### src/rtl/sdith_sparvec_pkg.sv
// Shared definitions for the SDitH sparse-vector datapath (packer and multiplier):
// parameter-set lookups, field widths and the packer state encoding.
package sdith_sparvec_pkg;

  typedef enum logic [2:0] {
    ST_IDLE  = 3'd0,
    ST_FETCH = 3'd1,
    ST_WAIT  = 3'd2,
    ST_SCAN  = 3'd3,
    ST_PAD   = 3'd4,
    ST_DONE  = 3'd5
  } sparvec_state_t;

  // Dense vector length in bytes for a named parameter set; unknown names give the tiny set.
  function automatic int set_vec_size_bytes(input string ps);
    if (ps == "L1") return 126;
    if (ps == "L2") return 193;
    if (ps == "L3") return 278;
    return 8;
  endfunction

  // Sparse entry capacity for a named parameter set.
  function automatic int set_vec_weight(input string ps);
    if (ps == "L1") return 79;
    if (ps == "L2") return 120;
    if (ps == "L3") return 150;
    return 3;
  endfunction

  // Address width that never collapses to zero bits (a single-word memory still needs a port).
  function automatic int clog2_min1(input int n);
    return (n > 1) ? $clog2(n) : 1;
  endfunction

  // Location field width for a vector of the given byte length.
  function automatic int loc_width(input int vec_size_bytes);
    return clog2_min1(vec_size_bytes);
  endfunction

  // Width of one {loc, value} sparse entry.
  function automatic int entry_width(input int loc_w);
    return loc_w + 8;
  endfunction

endpackage

### src/rtl/sparvec_lane_pick.sv
// Lowest-index priority encoder over the per-lane nonzero mask.
module sparvec_lane_pick
  import sdith_sparvec_pkg::*;
#(
  parameter int N_LANES = 8,
  localparam int LANE_W = clog2_min1(N_LANES)
) (
  input  logic [N_LANES-1:0] mask,
  output logic [LANE_W-1:0]  lane,
  output logic               any_set
);

  // Walk from the top lane down so the lowest set lane is the last one to win.
  always_comb begin
    lane = '0;
    for (int i = N_LANES - 1; i >= 0; i--) begin
      if (mask[i]) lane = LANE_W'(i);
    end
  end

  assign any_set = |mask;

endmodule

### src/rtl/sparvec_pack.sv
// Dense GF(256) vector to sparse {loc, value} list packer, zero-padded to VEC_WEIGHT entries.
module sparvec_pack
  import sdith_sparvec_pkg::*;
#(
  parameter string PARAMETER_SET  = "L3",
  parameter int    VEC_SIZE_BYTES = set_vec_size_bytes(PARAMETER_SET),
  parameter int    VEC_WEIGHT     = set_vec_weight(PARAMETER_SET),
  parameter int    N_GF           = 8,
  parameter int    PROC_SIZE      = N_GF * 8,
  parameter int    N_WORDS        = (VEC_SIZE_BYTES + N_GF - 1) / N_GF,
  parameter int    LOC_W          = loc_width(VEC_SIZE_BYTES),
  localparam int   DADDR_W        = clog2_min1(N_WORDS),
  localparam int   SADDR_W        = $clog2(VEC_WEIGHT) + 1,
  localparam int   ENTRY_W        = entry_width(LOC_W),
  localparam int   LANE_W         = clog2_min1(N_GF)
) (
  input  logic                 i_clk,
  input  logic                 i_rst,
  input  logic                 i_start,
  output logic                 o_dense_rd,
  output logic [DADDR_W-1:0]   o_dense_addr,
  input  logic [PROC_SIZE-1:0] i_dense,
  output logic                 o_sp_wen,
  output logic [SADDR_W-1:0]   o_sp_addr,
  output logic [ENTRY_W-1:0]   o_sp_data,
  output logic [SADDR_W-1:0]   o_weight,
  output logic                 o_overflow,
  output logic                 o_busy,
  output logic                 o_done
);

  sparvec_state_t     state_reg, state_next;
  logic [DADDR_W-1:0] word_cnt_reg, word_cnt_next;
  logic [SADDR_W-1:0] weight_reg, weight_next;
  logic [SADDR_W-1:0] nnz_reg, nnz_next;
  logic               overflow_reg, overflow_next;
  logic [PROC_SIZE-1:0] word_reg, word_next;
  logic [N_GF-1:0]    mask_reg, mask_next;
  logic               dense_rd_reg;
  logic [DADDR_W-1:0] dense_addr_reg;

  logic [N_GF-1:0]    raw_mask;
  logic [7:0]         word_byte [N_GF];
  logic [LANE_W-1:0]  pick_lane;
  logic               pick_any;
  logic               sp_wen;
  logic [ENTRY_W-1:0] sp_data;
  logic               weight_full;

  // Lane gi sits in the top byte for gi=0; lanes past the end of the vector never count.
  generate
    for (genvar gi = 0; gi < N_GF; gi++) begin : g_lane
      assign word_byte[gi] = word_reg[PROC_SIZE-1-8*gi -: 8];
      assign raw_mask[gi]  = (i_dense[PROC_SIZE-1-8*gi -: 8] != 8'h00) &&
                             ((int'(word_cnt_reg) * N_GF + gi) < VEC_SIZE_BYTES);
    end
  endgenerate

  sparvec_lane_pick #(.N_LANES(N_GF)) u_pick (
    .mask    (mask_reg),
    .lane    (pick_lane),
    .any_set (pick_any)
  );

  assign weight_full = (weight_reg == SADDR_W'(VEC_WEIGHT));

  // Next-state and entry-emission logic; all outputs derive from registered state only.
  always_comb begin
    state_next    = state_reg;
    word_cnt_next = word_cnt_reg;
    weight_next   = weight_reg;
    nnz_next      = nnz_reg;
    overflow_next = overflow_reg;
    word_next     = word_reg;
    mask_next     = mask_reg;
    sp_wen        = 1'b0;
    sp_data       = '0;
    case (state_reg)
      ST_IDLE: begin
        if (i_start) begin
          weight_next   = '0;
          nnz_next      = '0;
          overflow_next = 1'b0;
          word_cnt_next = '0;
          state_next    = ST_FETCH;
        end
      end
      ST_FETCH: state_next = ST_WAIT;
      ST_WAIT: begin
        word_next  = i_dense;
        mask_next  = raw_mask;
        state_next = ST_SCAN;
      end
      ST_SCAN: begin
        if (pick_any) begin
          if (weight_full) begin
            // No room for this nonzero: flag it and abandon the rest of the vector.
            overflow_next = 1'b1;
            nnz_next      = weight_reg;
            state_next    = ST_DONE;
          end else begin
            sp_wen      = 1'b1;
            sp_data     = {LOC_W'(int'(word_cnt_reg) * N_GF + int'(pick_lane)), word_byte[pick_lane]};
            mask_next   = mask_reg & ~(N_GF'(1) << pick_lane);
            weight_next = weight_reg + SADDR_W'(1);
          end
        end else if (word_cnt_reg < DADDR_W'(N_WORDS - 1)) begin
          word_cnt_next = word_cnt_reg + DADDR_W'(1);
          state_next    = ST_FETCH;
        end else begin
          nnz_next   = weight_reg;
          state_next = weight_full ? ST_DONE : ST_PAD;
        end
      end
      ST_PAD: begin
        sp_wen      = 1'b1;
        weight_next = weight_reg + SADDR_W'(1);
        if (weight_reg == SADDR_W'(VEC_WEIGHT - 1)) begin
          // Padding finished: report the nonzero count rather than the entry count.
          weight_next = nnz_reg;
          state_next  = ST_DONE;
        end
      end
      ST_DONE: state_next = ST_IDLE;
      default: state_next = ST_IDLE;
    endcase
  end

  // State and datapath registers; the dense read strobe is registered from the next state.
  always_ff @(posedge i_clk) begin
    if (i_rst) begin
      state_reg      <= ST_IDLE;
      word_cnt_reg   <= '0;
      weight_reg     <= '0;
      nnz_reg        <= '0;
      overflow_reg   <= 1'b0;
      word_reg       <= '0;
      mask_reg       <= '0;
      dense_rd_reg   <= 1'b0;
      dense_addr_reg <= '0;
    end else begin
      state_reg      <= state_next;
      word_cnt_reg   <= word_cnt_next;
      weight_reg     <= weight_next;
      nnz_reg        <= nnz_next;
      overflow_reg   <= overflow_next;
      word_reg       <= word_next;
      mask_reg       <= mask_next;
      dense_rd_reg   <= (state_next == ST_FETCH);
      dense_addr_reg <= word_cnt_next;
    end
  end

  assign o_dense_rd   = dense_rd_reg;
  assign o_dense_addr = dense_addr_reg;
  assign o_sp_wen     = sp_wen;
  assign o_sp_addr    = weight_reg;
  assign o_sp_data    = sp_data;
  assign o_weight     = weight_reg;
  assign o_overflow   = overflow_reg;
  assign o_busy       = (state_reg != ST_IDLE);
  assign o_done       = (state_reg == ST_DONE);

endmodule

### config.mk
export PLATFORM = asap7
export DESIGN_NAME = sparvec_pack
export DESIGN_NICKNAME = d
export VERILOG_FILES = /design/src/rtl/sdith_sparvec_pkg.sv /design/src/rtl/sparvec_lane_pick.sv /design/src/rtl/sparvec_pack.sv
export SDC_FILE = /design/constraint.sdc
export NUM_CORES = 1
export LEC_CHECK = 0
export BUFFER_PORTS_ARGS = -buffer_cell BUFx2_ASAP7_75t_R
export CAP_MARGIN = 20
export CORE_MARGIN = 1
export CORE_UTILIZATION = 57
export CORNER = BC
export DETAILED_ROUTE_END_ITERATION = 10
export HOLD_SLACK_MARGIN = 10.0
export PLACE_DENSITY_LB_ADDON = 0.2
export SLEW_MARGIN = 0
export SYNTH_ARGS = -nofsm -noshare
export SYNTH_HDL_FRONTEND = slang
export SYNTH_SLANG_ARGS = --single-unit
### constraint.sdc
# times in ps, capacitances in fF
create_clock -name i_clk -period 300 [get_ports i_clk]
set_input_delay 30 -clock i_clk [delete_from_list [all_inputs] [get_ports i_clk]]
set_output_delay 30 -clock i_clk [all_outputs]
set_load 2 [all_outputs]
* Yosys cells after proc, flatten, opt, wreduce, memory -nomap -nowiden
Index checks and enable logic that the tools add are counted.
Word-level totals: input port bits 67, output and inout bits 46, flip-flop bits (word level) 101
Operators by class: muxes and demuxes 44, $lt $le $gt $ge 10, add/subtract/negate cells 10, equality and inequality tests 16, reductions and logical operators 27, shifts and indexed selects 1, bitwise gates (word level) 3
Operators by type and width (count):
- < comparator 10 x 9 -> 1 bit, second input constant | 7
- nonzero test 8 bit | 8
- 2-to-1 mux 9 bit | 7
- 2-to-1 mux 17 bit | 3
- adder 9 x 3 -> 10 bit, second input constant | 4
- 2-to-1 mux 3 bit | 13
- 2-to-1 mux 8 bit | 4
- one-hot mux 9 bit (3 select lines) | 1
- binary-select mux 8 bit (select 3 bit) | 1
- adder 9 x 2 -> 10 bit, second input constant | 2
- == test 9 x 8 -> 1 bit, second input constant | 2
- 2-to-1 mux 6 bit | 3
- one-hot mux 9 bit (2 select lines) | 1
- one-hot mux 8 bit (2 select lines) | 1
- AND reduction 4 bit | 4
- one-hot mux 3 bit (5 select lines) | 1
- inequality test 2 bit, second input constant | 6
- one-hot mux 6 bit (2 select lines) | 1
- adder 9 x 1 -> 10 bit, second input constant | 1
- adder 9 x 1 -> 9 bit, second input constant | 1
- adder 9 x 3 -> 9 bit | 1
- < comparator 9 bit, second input constant | 1
- bitwise AND 8 bit | 1
- logical AND 1 bit | 8
- other kinds (17) | 29

* Depth between registers and ports, before layout
Gate-level depths: netlist (run 1).
depth in word-level cells 15, gate-level depth with buffers 9, gate-level depth less buffers 6

* By module
A second synthesis (run 1) with hierarchy kept.
Second synthesis, totals: cell total of the unflattened synthesis 632, area total of the unflattened synthesis 80.657 µm²
Modules (own cells, without submodules):
- sparvec_pack | times used 1, area an instance 79.228 µm², cells an instance 615
- sparvec_lane_pick | times used 1, area an instance 1.429 µm², cells an instance 17

* Worst setup path before layout (run 1)
Ideal clock, no wire load.
path type reg-to-output, from register mask_reg[7], to output port o_sp_data[5], stages on the path, launching flop included 9, arrival time 207.8 ps, required time 270.0 ps, slack 62.2 ps, path buffers 2, cell sequence DFFHQNx1 -> AND2x2 -> OA21x2 -> OR3x1 -> BUFx3 -> BUFx3 -> AOI221x1 -> OR4x1 -> OA211x2
Between the ends: longest elaborated chain between the ends 15, elaborated cells on any way between the ends 16, classes of those cells mux: 14; bitwise: 1; reduce/logical: 1
Ends and longest elaborated chain:
- start: declaration | RTL line sparvec_pack.sv:38 | logic [N_GF-1:0] mask_reg, mask_next;
- start signal: assignment | RTL line sparvec_pack.sv:148 | mask_reg <= mask_next;
- 2-to-1 mux 3 bit (8 in a row) | RTL line sparvec_lane_pick.sv:17 | if (mask[i]) lane = LANE_W'(i);
- NOT 3 -> 4 bit (implied by the code) | RTL line sparvec_pack.sv:103 | sp_data = {LOC_W'(int'(word_cnt_reg) * N_GF + int'(pick_lane)), word_byte[pick_lane]};
- binary-select mux 8 bit (select 3 bit) | RTL line sparvec_pack.sv:103
- 2-to-1 mux 8 bit (implied by the code) (2 in a row) | RTL line sparvec_pack.sv:103
- 2-to-1 mux 17 bit | RTL line sparvec_pack.sv:96 | if (weight_full) begin
- 2-to-1 mux 17 bit (*) | RTL line sparvec_pack.sv:95 | if (pick_any) begin
- 2-to-1 mux 17 bit (*) | RTL line sparvec_pack.sv:78 | case (state_reg)
- end: declaration | RTL line sparvec_pack.sv:25 | output logic [ENTRY_W-1:0] o_sp_data,
Every way passes the cells marked *; elsewhere a longest branch is shown, timed or not. The select of a mux whose other input is x is not followed.

* Final worst setup path (run 1)
from register mask_reg[4], to output port o_sp_data[6]
Between the ends: longest elaborated chain between the ends 12, elaborated cells on any way between the ends 13, classes of those cells mux: 11; bitwise: 1; reduce/logical: 1
Ends and longest elaborated chain (RTL line):
- 2-to-1 mux 3 bit (5 in a row) | sparvec_lane_pick.sv:17
- NOT 3 -> 4 bit (implied by the code) | sparvec_pack.sv:103
- binary-select mux 8 bit (select 3 bit) | sparvec_pack.sv:103
- 2-to-1 mux 8 bit (implied by the code) (2 in a row) | sparvec_pack.sv:103
- 2-to-1 mux 17 bit | sparvec_pack.sv:96
- 2-to-1 mux 17 bit (*) | sparvec_pack.sv:95
- 2-to-1 mux 17 bit (*) | sparvec_pack.sv:78
Marked as above.

==> results of run 1 <==
==> worst paths after layout <==
check,start,end,slack [ps],cells past startpoint
max,mask_reg[4]$_SDFFE_PP0P_,o_sp_data[6],0.8,9
min,i_dense[40],word_byte[40]$_SDFFE_PP0P_,12,3
max reg2reg,mask_reg[4]$_SDFFE_PP0P_,o_sp_addr[0]$_SDFFE_PP0P_,51,7
min reg2reg,o_overflow$_SDFFE_PP0P_,o_overflow$_SDFFE_PP0P_,38,1
==> cells by family after synthesis <==
family	after synthesis	share of synthesized area [%]
AND/OR/NAND/NOR	249	27.86
AO/OA/AOI/OAI	189	27.38
buffers and inverters	109	8.077
flip-flops	101	36.10
XOR/XNOR	3	0.5897
==> metrics by stage <==
stage                     instances  power, mW  utilization [%]
after CTS                       903      1.592            68.74
after detailed placement        809      1.275            63.21
final                           929      1.610            70.25
after global placement          809      1.268            63.21
after floorplan                 651      1.196                -
after global routing            929      1.654            70.25
==> layer usage <==
| metal | up-vias | wire, um |
|---|---|---|
| M7 | - | 0 |
| M6 | 0 | 0 |
| M5 | 2 | 76 |
| M4 | 83 | 195 |
| M3 | 451 | 966 |
| M2 | 3567 | 657 |
| M1 | 2670 | - |
==> synth_stat cells, types with 2 or more instances <==
cell / number
AO21x1: 19
AOI221x1: 10
DFFHQNx1: 101
OR2x2: 14
BUFx3: 7
INVx1: 52
AO32x1: 18
NAND2x1: 107
OR3x1: 18
AOI21x1: 25
OR4x1: 17
AND4x1: 7
AND3x1: 15
OAI21x1: 8
NOR2x1: 25
OA21x2: 19
OA211x2: 82
BUFx2: 48
AO221x1: 3
OR5x1: 9
AND2x2: 34
XNOR2x2: 2
==> area by class of cell <==
| class | instances | area, um2 |
|---|---|---|
| multi-input cells | 441 | 45.71 |
| fillers | 699 | 42.18 |
| flip-flops and latches | 101 | 29.52 |
| repair buffers | 230 | 17.76 |
| well taps | 88 | 2.566 |
| inverters | 53 | 2.333 |
| clock buffers | 14 | 1.531 |
| clock inverters | 2 | 0.1750 |
==> power breakdown <==
group | switching [mW] | internal, mW
combinational | 0.337 | 0.324
sequential | 0.0548 | 0.601
clock | 0.169 | 0.123
==> critical path, cell delays in order, from the launching register on <==
cell	delay, ps
DFFHQNx2	46
BUFx3	16
AND3x1	12
INVx1	6
OA222x2	34
BUFx6f	19
AOI221x1	13
OR4x1	30
OA211x2	27
BUFx3	15
==> timing repair <==
action,in CTS,in global routing
gates cloned,0,1
endpoints found under the setup margin,8,8
hold buffers,74,24
pin swaps,1,8
hold endpoints to repair,66,24
resized for setup,8,11
setup buffers,4,1
==> key figures, run 1 <==
Status
  • Status: complete, no violations

Synthesis
  • Unique masters post-synth: 33
  • Cell taking the most area after synthesis: DFFHQNx1
  • Synth warn: 1
  • Async set or reset register ratio after synthesis: 0%
  • Area share of the largest cell type after synthesis: 36.10%
  • Mapped Area: 81.59 um2
  • Mapped Avg Cell Area: ~0.13 um2
  • Synth Flop Type: DFFHQNx1
  • Post-Synthesis Net Count: 718
  • Synth area leaders: DFFHQNx1 36%, OA211x2 12%, NAND2x1 11%
  • Seq/Total Area, Yosys: 36.10%
  • Synth Instances: between 600 and 700
  • Yosys reg bits: 101

Floorplanning
  • Initial core utilization: 57.55%
  • Core box area: 141.8 um2
  • Die area: approximately 190 um2
  • Chip height: 13.96 um
  • Die X-Extent: 13.96 um
  • Ports: roughly 110
  • Site Rows: 44

Global route
  • Vias in the first global route: 6442
  • GRT overflow: 0
  • First-pass GRT wire length: ~3000 um
  • Busiest grt layer: M2
  • Global Route Usage Sum: 11.72%
  • M2 usage: between 20% and 30%
  • Largest net degree at the start of global routing: 41
  • GRT M3 Usage: roughly a quarter
  • M4 GRT Util: 3.064%

STA
  • Final hold vios: 0
  • Setup WS post-layout: 0.8289 ps
  • Clock Skews: ~3.5 ps
  • Setup_tns: 0 ps
  • Unrepaired setup endpoints after global routing: true
  • Worst hold margin: roughly 12 ps
  • Tcrit/Tclk final: 99.72%
  • Worst-Margin Slew: 126.7 ps
  • Slew HR: 60.41%
  • Max Fclk: 3.343 GHz
  • Final Slew Violations: 0
  • Min Tclk post-route: 299.2 ps
  • Setup Viol. Count Final: 0

Power
  • Pwr per Cell Area: 16160 nW/um2
  • Peak VDD IR: 0.004875 V
  • Leak Pwr: roughly 64 nW

Route
  • DR vias/cell: 7.291
  • Routed length per instance: ~2.0 um
  • DR vias: 6773
  • Final ANT Viol Nets: 0
  • Drt initial violations: 189
  • First drt pass iteration count: 4
  • DR DRC count: 0
  • Routed WL: around 1900 um

Place
  • Placed cell areas: ~90 um2
  • Pre-CTS WS: ~36 ps
  • GPL Wtd Cong: approximately 0.57
  • Hpwl dp: approximately 1400 um
  • Port Buffer Count: 112

Clocking
  • H-Tree Depth: 3
  • Clk sink count: 101
  • Max clock buf depth: 2
  • Inserted Clock Buffers: 9
  • Clk Latency, worst-skew pair: approximately 50 ps
  • Clk root buf: BUFx4
  • Clock slew at reported path FFs: ~21 ps
  • TritonCTS clock tree: built

Finish
  • Fin area: approximately 100 um2
  • Max reg flops: 64
  • Layout Area Growth over Synthesis: 22.07%
  • Most frequent cells in the layout: 204 x BUFx2, 106 x NAND2x1, 96 x DFFHQNx1
  • Antenna cells: 0
  • Most common cell after layout, fill and taps aside: BUFx2
  • Final net count: 903
  • Share of layout cells above drive strength 1: 48.99%

Critical path
  • Critical path peak fanout: 8
  • Critical path required time: 270 ps
  • CP Capture Type: primary output
  • CP startpoint kind: flop
  • Worst path arrival time: 269 ps
  • Critical path type: reg2out

Hold path
  • Tightest Hold Check Type: in2reg

Run
  • Maxcap violations: 0
No activity file was read; power rests on OpenSTA's default activity.
==> run 2, diff against run 1 <==
--- a/config.mk
+++ b/config.mk
@@ -5,11 +5,13 @@
 export SDC_FILE = /design/constraint.sdc
 export NUM_CORES = 1
 export LEC_CHECK = 0
+export ABC_AREA = 1
 export BUFFER_PORTS_ARGS = -buffer_cell BUFx2_ASAP7_75t_R
 export CAP_MARGIN = 20
 export CORE_MARGIN = 1
 export CORE_UTILIZATION = 57
 export CORNER = BC
+export CTS_CLUSTER_SIZE = 10
 export DETAILED_ROUTE_END_ITERATION = 10
 export HOLD_SLACK_MARGIN = 10.0
 export PLACE_DENSITY_LB_ADDON = 0.2
==> run 2 against run 1 <==
Effect of this change: area after synthesis increased by 5.6%; non-clock buffer count increased by 17; clock-buffer cell count increased by 2; clock power increased by 29%; die area increased by 4.8%; critical path depth decreased by 1; hold slack improved by 0.57 ps; sequential cell count unchanged; via count increased by 5.9%.
==> key figures, run 2 <==
Synthesis
  • Synth warn: 1 (unchanged)
  • XOR/XNOR Fraction of Synth Area: 1.117% (+0.53 points)
  • Simple-Gate Fraction of Synth Area: 22.05% (-5.8 points)
  • Cell taking the most area after synthesis: DFFHQNx1
  • Synth cell count leaders: 134 x OA21x2, 101 x DFFHQNx1, 94 x INVx1
  • Yosys reg bits: 101 (unchanged)
  • Mapped Area: 86.14 um2 (+5.6%)
  • Synth Flop Type: DFFHQNx1
  • Mapped Avg Cell Area: 0.1201 um2 (-4.1%)
  • Unique masters post-synth: 32 (-3.0%)
  • Top-count cell post-synth: OA21x2
  • Area share of the largest cell type after synthesis: 34.19% (-1.9 points)
  • Synth Instances: 717 (+10%)
  • Compound-gate portion of the synthesized area: 32.77% (+5.4 points)
  • Async set or reset register ratio after synthesis: 0% (unchanged)
  • Main combinational cell family by area after synthesis: compound AO/OA/AOI/OAI gates
  • Post-Synthesis Net Count: 784 (+9.2%)
  • Synth area leaders: DFFHQNx1 34%, OA21x2 16%, NAND2x1 5.9%
  • Seq/Total Area, Yosys: 34.19% (-1.9 points)
  • Adder-cell share of the synthesized area: 0% (unchanged)

Route
  • First drt pass iteration count: 4 (unchanged)
  • Routed WL: 2105 um (+11%)
  • DR vias: 7170 (+5.9%)
  • Final ANT Viol Nets: 0 (unchanged)
  • DR DRC count: 0 (unchanged)
  • DR vias/cell: 6.988 (-4.1%)
  • Drt initial violations: 134 (-29%)
  • Routed length per instance: 2.052 um (+0.53%)

Global route
  • GRT M3 Usage: 26.37% (+1.8 points)
  • Global Route Usage Sum: 12.28% (+0.57 points)
  • M4 GRT Util: 3.633% (+0.57 points)
  • Busiest grt layer: M3
  • M2 usage: 25.75% (+0.83 points)
  • GRT overflow: 0 (unchanged)
  • Vias in the first global route: 6701 (+4.0%)
  • First-pass GRT wire length: 3254 um (+10%)
  • Largest net degree at the start of global routing: 51 (+24%)

Floorplanning
  • Site Rows: 45 (+2.3%)
  • Die X-Extent: 14.29 um (+2.4%)
  • Ports: 113 (unchanged)
  • Initial core utilization: 57.84% (+0.29 points)
  • Chip height: 14.29 um (+2.4%)
  • Core box area: 148.9 um2 (+5.0%)
  • Die area: 204.3 um2 (+4.8%)

Critical path
  • CP startpoint kind: flop
  • CP Capture Type: primary output
  • R2R Path End: o_sp_addr[4]$_SDFFE_PP0P_
  • Worst path arrival time: 264 ps (-5 ps)
  • R2R Setup Slk: 58 ps (+7 ps)
  • Critical path required time: 270 ps (about the same)
  • FF-to-FF path depth: 9 (+2)
  • Critical path peak fanout: 6 (-2)
  • R2R Path Start: o_sp_addr[0]$_SDFFE_PP0P_
  • Critical path type: reg2out

Hold path
  • Tightest Hold Check Type: in2reg
  • Hold path cells: 3 (unchanged)
  • Hold Path End: word_byte[14]$_SDFFE_PP0P_
  • HP Start: i_dense[14]

Power
  • Pwr per Cell Area: 17520 nW/um2 (+8.4%)
  • Sw frac: 36.97% (+2.1 points)
  • Leak Pwr: 69.68 nW (+9.7%)
  • Flop pwr share: 35.7% (-5.1 points)
  • Combinational share of power: 44.1% (+3.1 points)
  • Clk pwr share: 20.2% (+2.0 points)
  • Total power draw: 1.867 mW (+16%)
  • Peak VDD IR: 0.006334 V (+30%)
  • P_int: 1.177 mW (+12%)
  • NetSw: 0.6903 mW (+23%)

Clocking
  • Clk root buf: BUFx4
  • Clk Latency, worst-skew pair: 50 ps (about the same)
  • Clock slew at reported path FFs: 22 ps (about the same)
  • H-Tree Depth: 3 (unchanged)
  • TritonCTS clock tree: built
  • Clk sink count: 101 (unchanged)
  • Max clock buf depth: 2 (unchanged)
  • Inserted Clock Buffers: 9 (unchanged)

Finish
  • Fill count: 742 (+6.2%)
  • Share of layout cells above drive strength 1: 52.88% (+3.9 points)
  • Final Core Density: 71.55% (+1.3 points)
  • Most frequent cells in the layout: 232 x BUFx2, 134 x OA21x2, 98 x DFFHQNx1
  • Max reg flops: 64 (unchanged)
  • Most common cell after layout, fill and taps aside: BUFx2
  • Final net count: 998 (+11%)
  • Final instance count without filler cells: 1026 (+10%)
  • Antenna cells: 0 (unchanged)
  • Fin area: 106.6 um2 (+7.0%)
  • Layout Area Growth over Synthesis: 23.71%

STA
  • Slew HR: 63.32% (+2.9 points)
  • Clock Skews: 3.237 ps (-0.2202 ps)
  • Final Slew Violations: 0 (unchanged)
  • Min Tclk post-route: 294.5 ps (-4.679 ps)
  • Setup Viol. Count Final: 0 (unchanged)
  • Unrepaired setup endpoints after global routing: true
  • Worst-Margin Slew: 117.4 ps (-9.298 ps)
  • Worst hold margin: 12.20 ps (+0.5702 ps)
  • Tcrit/Tclk final: 98.16% (-1.6 points)
  • Max Fclk: 3.396 GHz (+1.6%)
  • Final hold vios: 0 (unchanged)

Place
  • Port Buffer Count: 112 (unchanged)
  • Placed insts: 882 (+9.0%)
  • Placed cell areas: 94.25 um2 (+5.2%)
  • GPL Wtd Cong: 0.5948 (+4.0%)
  • Hpwl dp: 1436 um (+5.1%)

Run
  • Maxcap violations: 0 (unchanged)

Status
  • Status: complete, no violations
## run 2: cell count changes after synthesis, moves of 16 or more
cell / before / now
OA21x2: 19 / 134
NAND2x1: 107 / 58
OR3x1: 18 / 2
OAI21x1: 8 / 40
OA211x2: 82 / 18
INVx1: 52 / 94
AO32x1: 18 / 0
## run 2: cells by family after synthesis
logic type / count (synthesis)
xor gates and xnor gates: 6
and+or+nand+nor: 197
buffers and inverters: 150
DFF: 101
AOI/OAI and AO/OA: 263
## run 2: worst max path at each step
| stage | from | endpoint | slack, ps | cells after the start |
|---|---|---|---|---|
| 2_1_floorplan | mask_reg[4]$_SDFFE_PP0P_ | o_sp_data[0] | 73 | 9 |
| 3_3_place_gp | mask_reg[0]$_SDFFE_PP0P_ | o_sp_data[3] | 43 | 9 |
| 3_5_place_dp | mask_reg[0]$_SDFFE_PP0P_ | o_sp_data[6] | 41 | 9 |
| 4_1_cts | mask_reg[2]$_SDFFE_PP0P_ | o_sp_data[3] | 0.4 | 9 |
| 5_1_grt | mask_reg[0]$_SDFFE_PP0P_ | o_sp_data[8] | -2 | 8 |
| 6_report | mask_reg[0]$_SDFFE_PP0P_ | o_sp_data[8] | 6 | 8 |
## run 2: repair_timing
item / CTS / global route
gates cloned: 1 / 1
pin swaps: 0 / 2
hold buffers: 113 / 6
gates resized for setup: 4 / 8
setup buffers: 2 / 5
endpoints found under the hold margin: 71 / 6
endpoints found under the setup margin: 16 / 13
## run 2: area by class of cell
cell class | count | area, um2 | share of cell area (%)
clock buffer | 16 | 2.362 | 2.216
inverter | 104 | 4.826 | 4.529
multi-input combinational | 468 | 48.67 | 45.67
sequential | 101 | 29.50 | 27.68
tap | 90 | 2.624 | 2.463
timing repair buffer | 247 | 18.59 | 17.44
## run 2: per-layer routing
layer | routed length, um | share of wire [%] | vias up
M6 | 0 | 0 | 0
M5 | 76 | 3.6 | 0
M7 | 0 | 0 | -
M1 | - | - | 2799
M3 | 1090 | 52 | 471
M2 | 726 | 34 | 3830
M4 | 213 | 10 | 70
## run 2: power groups by stage
stage	Clock [mW]	Combinational, mW	Sequential [mW]
after global placement	0	0.748	0.688
after global routing	0.391	0.855	0.670
final	0.377	0.823	0.667
after CTS	0.376	0.803	0.666
after floorplan	0	0.673	0.681
after detailed placement	0	0.754	0.688
## run 2: worst max-delay path, cell delays in order (launching register included)
cell and delay (ps):
DFFHQNx2 57, NAND2x2 19, NOR2x2 16, NAND2x2 19, AND2x2 18, INVx2 13
NOR2x1 28, AND3x1 26, BUFx2 16
## run 2: metrics by stage
| step | setup TNS (ps) | setup slack (ps) |
|---|---|---|
| after CTS | 0 | 0.4413 |
| after global placement | 0 | 43.26 |
| after detailed placement | 0 | 40.76 |
| after floorplan | 0 | 72.60 |
| final | 0 | 5.508 |
| after global routing | -10.18 | -2.466 |
==> run 3, diff against run 2 <==
--- a/config.mk
+++ b/config.mk
@@ -6,12 +6,11 @@
 export NUM_CORES = 1
 export LEC_CHECK = 0
 export ABC_AREA = 1
-export BUFFER_PORTS_ARGS = -buffer_cell BUFx2_ASAP7_75t_R
+export BUFFER_PORTS_ARGS = -buffer_cell BUFx4_ASAP7_75t_R
 export CAP_MARGIN = 20
 export CORE_MARGIN = 1
 export CORE_UTILIZATION = 57
 export CORNER = BC
-export CTS_CLUSTER_SIZE = 10
 export DETAILED_ROUTE_END_ITERATION = 10
 export HOLD_SLACK_MARGIN = 10.0
 export PLACE_DENSITY_LB_ADDON = 0.2
==> run 3 against run 2 <==
Effect of this change: power up 0.76%; sequential power about the same; non-clock buffer count up 2; global-route usage down 0.23 points; critical path type unchanged; critical endpoint is now o_sp_data[2]; critical path depth up 4.
==> key figures, run 3 (same netlist as run 2, synthesis figures left out) <==
Critical path
  • Critical Path Source: mask_reg[5]$_SDFFE_PP0P_
  • CP startpoint kind: flop
  • Critical path required time: 270 ps (about the same)
  • Top Family by Delay on Critical Path: buffers and inverters
  • Worst path arrival time: 262 ps (-2 ps)
  • CP max stage cell: DFFHQNx1
  • CP Cell Sequence: BUFx3, OAI21x1, AOI21x1, OAI21x1, BUFx3, AOI21x1, BUFx6f, AOI21x1, NAND2x1, OAI21x1, NOR2x1, BUFx4
  • Critical path peak fanout: 11 (+5)
  • Largest stage delay on the critical path: 47 ps (-9 ps)
  • Setup crit end: o_sp_data[2]
  • R2R Path Start: state_reg[1]$_SDFF_PP0_
  • CP Capture Type: primary output
  • WP depth: 12 (+4)
  • Critical path type: reg2out
  • FF-to-FF path depth: 6 (-3)
  • R2R Setup Slk: 47 ps (-11 ps)
  • Buf+Inv Stages, Crit Path: 4 (+2)
  • R2R Path End: word_byte[8]$_SDFFE_PP0P_

Status
  • Status: complete, no violations

Hold path
  • Tightest Hold Check Type: in2reg

Power
  • NetSw: 0.7015 mW (+1.6%)
  • Leak Pwr: 73.84 nW (+6.0%)
  • P_int: 1.180 mW (+0.26%)
  • Combinational share of power: 47.1% (+3.0 points)
  • Flop pwr share: 35.4% (-0.3 points)
  • Clk pwr share: 17.4% (-2.8 points)
  • Pwr per Cell Area: 17080 nW/um2 (-2.5%)
  • Peak VDD IR: 0.006867 V (+8.4%)
  • Total power draw: 1.882 mW (+0.76%)
  • Sw frac: 37.28% (+0.32 points)

Global route
  • Largest net degree at the start of global routing: 81 (+59%)
  • Global Route Usage Sum: 12.06% (-0.23 points)
  • First-pass GRT wire length: 3205 um (-1.5%)
  • Vias in the first global route: 6602 (-1.5%)
  • GRT overflow: 0 (unchanged)

Clocking
  • Max clock buf depth: 2 (unchanged)
  • Clock slew at reported path FFs: 21 ps (about the same)
  • H-Tree Depth: 3 (unchanged)
  • Clk root buf: BUFx4
  • Clk sink count: 101 (unchanged)
  • TritonCTS clock tree: built
  • Clk Latency, worst-skew pair: 50 ps (about the same)
  • Inserted Clock Buffers: 9 (unchanged)

Floorplanning
  • Ports: 113 (unchanged)
  • Core box area: 148.9 um2 (unchanged)
  • Initial core utilization: 57.84% (unchanged)
  • Die area: 204.3 um2 (unchanged)
  • Site Rows: 45 (unchanged)
  • Chip height: 14.29 um (unchanged)
  • Die X-Extent: 14.29 um (unchanged)

Finish
  • Max reg flops: 64 (unchanged)
  • Antenna cells: 0 (unchanged)
  • Final net count: 1000 (+0.20%)
  • Final Core Density: 73.97% (+2.4 points)
  • Share of layout cells above drive strength 1: 53.47% (+0.58 points)
  • Most frequent cells in the layout: 134 x OA21x2, 121 x BUFx4, 114 x BUFx2
  • Fill count: 749 (+0.94%)
  • Fin area: 110.2 um2 (+3.4%)
  • Multi-input combinational cell area: 48.93 um2 (+0.54%)
  • Most common cell after layout, fill and taps aside: OA21x2
  • Register Area: 29.52 um2 (about the same)
  • Layout Area Growth over Synthesis: 27.89%

Route
  • First drt pass iteration count: 3 (-1)
  • Routed length per instance: 2.028 um (-1.1%)
  • DR vias: 7050 (-1.7%)
  • Drt initial violations: 169 (+26%)
  • Final ANT Viol Nets: 0 (unchanged)
  • DR vias/cell: 6.865 (-1.8%)
  • Routed WL: 2083 um (-1.0%)
  • DR DRC count: 0 (unchanged)

Place
  • Placed cell areas: 97.31 um2 (+3.2%)
  • Pre-CTS WS: 36.84 ps (-3.919 ps)
  • Hpwl dp: 1445 um (+0.58%)
  • Port Buffer Count: 112 (unchanged)
  • GPL Wtd Cong: 0.5879 (-1.2%)

STA
  • Max Fclk: 3.424 GHz (+0.83%)
  • Slew HR: 39.69% (-24 points)
  • Worst-Margin Slew: 193.0 ps (+75.60 ps)
  • Final Slew Violations: 0 (unchanged)
  • Min Tclk post-route: 292.1 ps (-2.419 ps)
  • Setup WS post-layout: 7.927 ps (+2.419 ps)
  • Setup Viol. Count Final: 0 (unchanged)
  • Unrepaired setup endpoints after global routing: true
  • Setup_tns: 0 ps (unchanged)
  • Final hold vios: 0 (unchanged)
  • Clock Skews: 3.519 ps (+0.2815 ps)
  • Tcrit/Tclk final: 97.36% (-0.81 points)

Run
  • Maxcap violations: 0 (unchanged)
run 3: layer usage:
metal	track usage (%)	part of all wire, %	routed length [um]
M5	3.727	3.6	75
M7	0	0	0
M4	3.690	9.0	187
M3	25.63	52	1082
M2	25.24	35	737
M6	0	0	0
run 3: power by group through the flow:
stage	clock [mW]	sequential (mW)	combinational, mW
floorplan	0	0.681	0.673
global placement	0	0.688	0.767
CTS	0.328	0.668	0.822
global route	0.340	0.670	0.920
finish	0.328	0.667	0.887
detailed placement	0	0.689	0.773
run 3: metrics by stage:
step	hold WS (ps)	instances
CTS	10.01	994
detailed placement	46.21	881
global route	12.48	1027
global placement	46.05	881
finish	14.38	1027
floorplan	34.83	717
run 3: how the worst min path moves through the flow:
| stage | startpoint | endpoint | slack, ps | depth (start not counted) |
|---|---|---|---|---|
| 2_1_floorplan | i_rst | o_sp_addr[0]$_SDFFE_PP0P_ | 35 | 2 |
| 3_3_place_gp | o_overflow$_SDFFE_PP0P_ | o_overflow$_SDFFE_PP0P_ | 46 | 2 |
| 3_5_place_dp | o_overflow$_SDFFE_PP0P_ | o_overflow$_SDFFE_PP0P_ | 46 | 2 |
| 4_1_cts | i_dense[27] | word_byte[27]$_SDFFE_PP0P_ | 10 | 3 |
| 5_1_grt | i_rst | mask_reg[5]$_SDFFE_PP0P_ | 12 | 3 |
| 6_report | i_rst | state_reg[0]$_SDFF_PP0_ | 14 | 3 |
run 3: cell type report:
cell class / instances / area share, %
clock buffers: 13 / 1.615
clock inverters: 2 / 0.1323
inverters: 104 / 4.394
multi-input cells: 468 / 44.42
flip-flops and latches: 101 / 26.80
well taps: 90 / 2.382
repair buffers: 249 / 20.26
run 3: what timing repair did:
| action | in CTS | in global routing |
|---|---|---|
| setup endpoints to repair | 16 | 12 |
| gates resized for setup | 5 | 17 |
| gates cloned | 1 | 1 |
| hold buffers | 92 | 21 |
| setup buffers | 5 | 11 |
| pin swaps | 0 | 8 |
| hold endpoints to repair | 72 | 21 |
run 3: worst register-to-register path: cells and delay by family (launching register included):
family	cells	stage delay, ps
simple gates	2	112
flops	1	54
compound gates	1	24
buf+inv	3	54
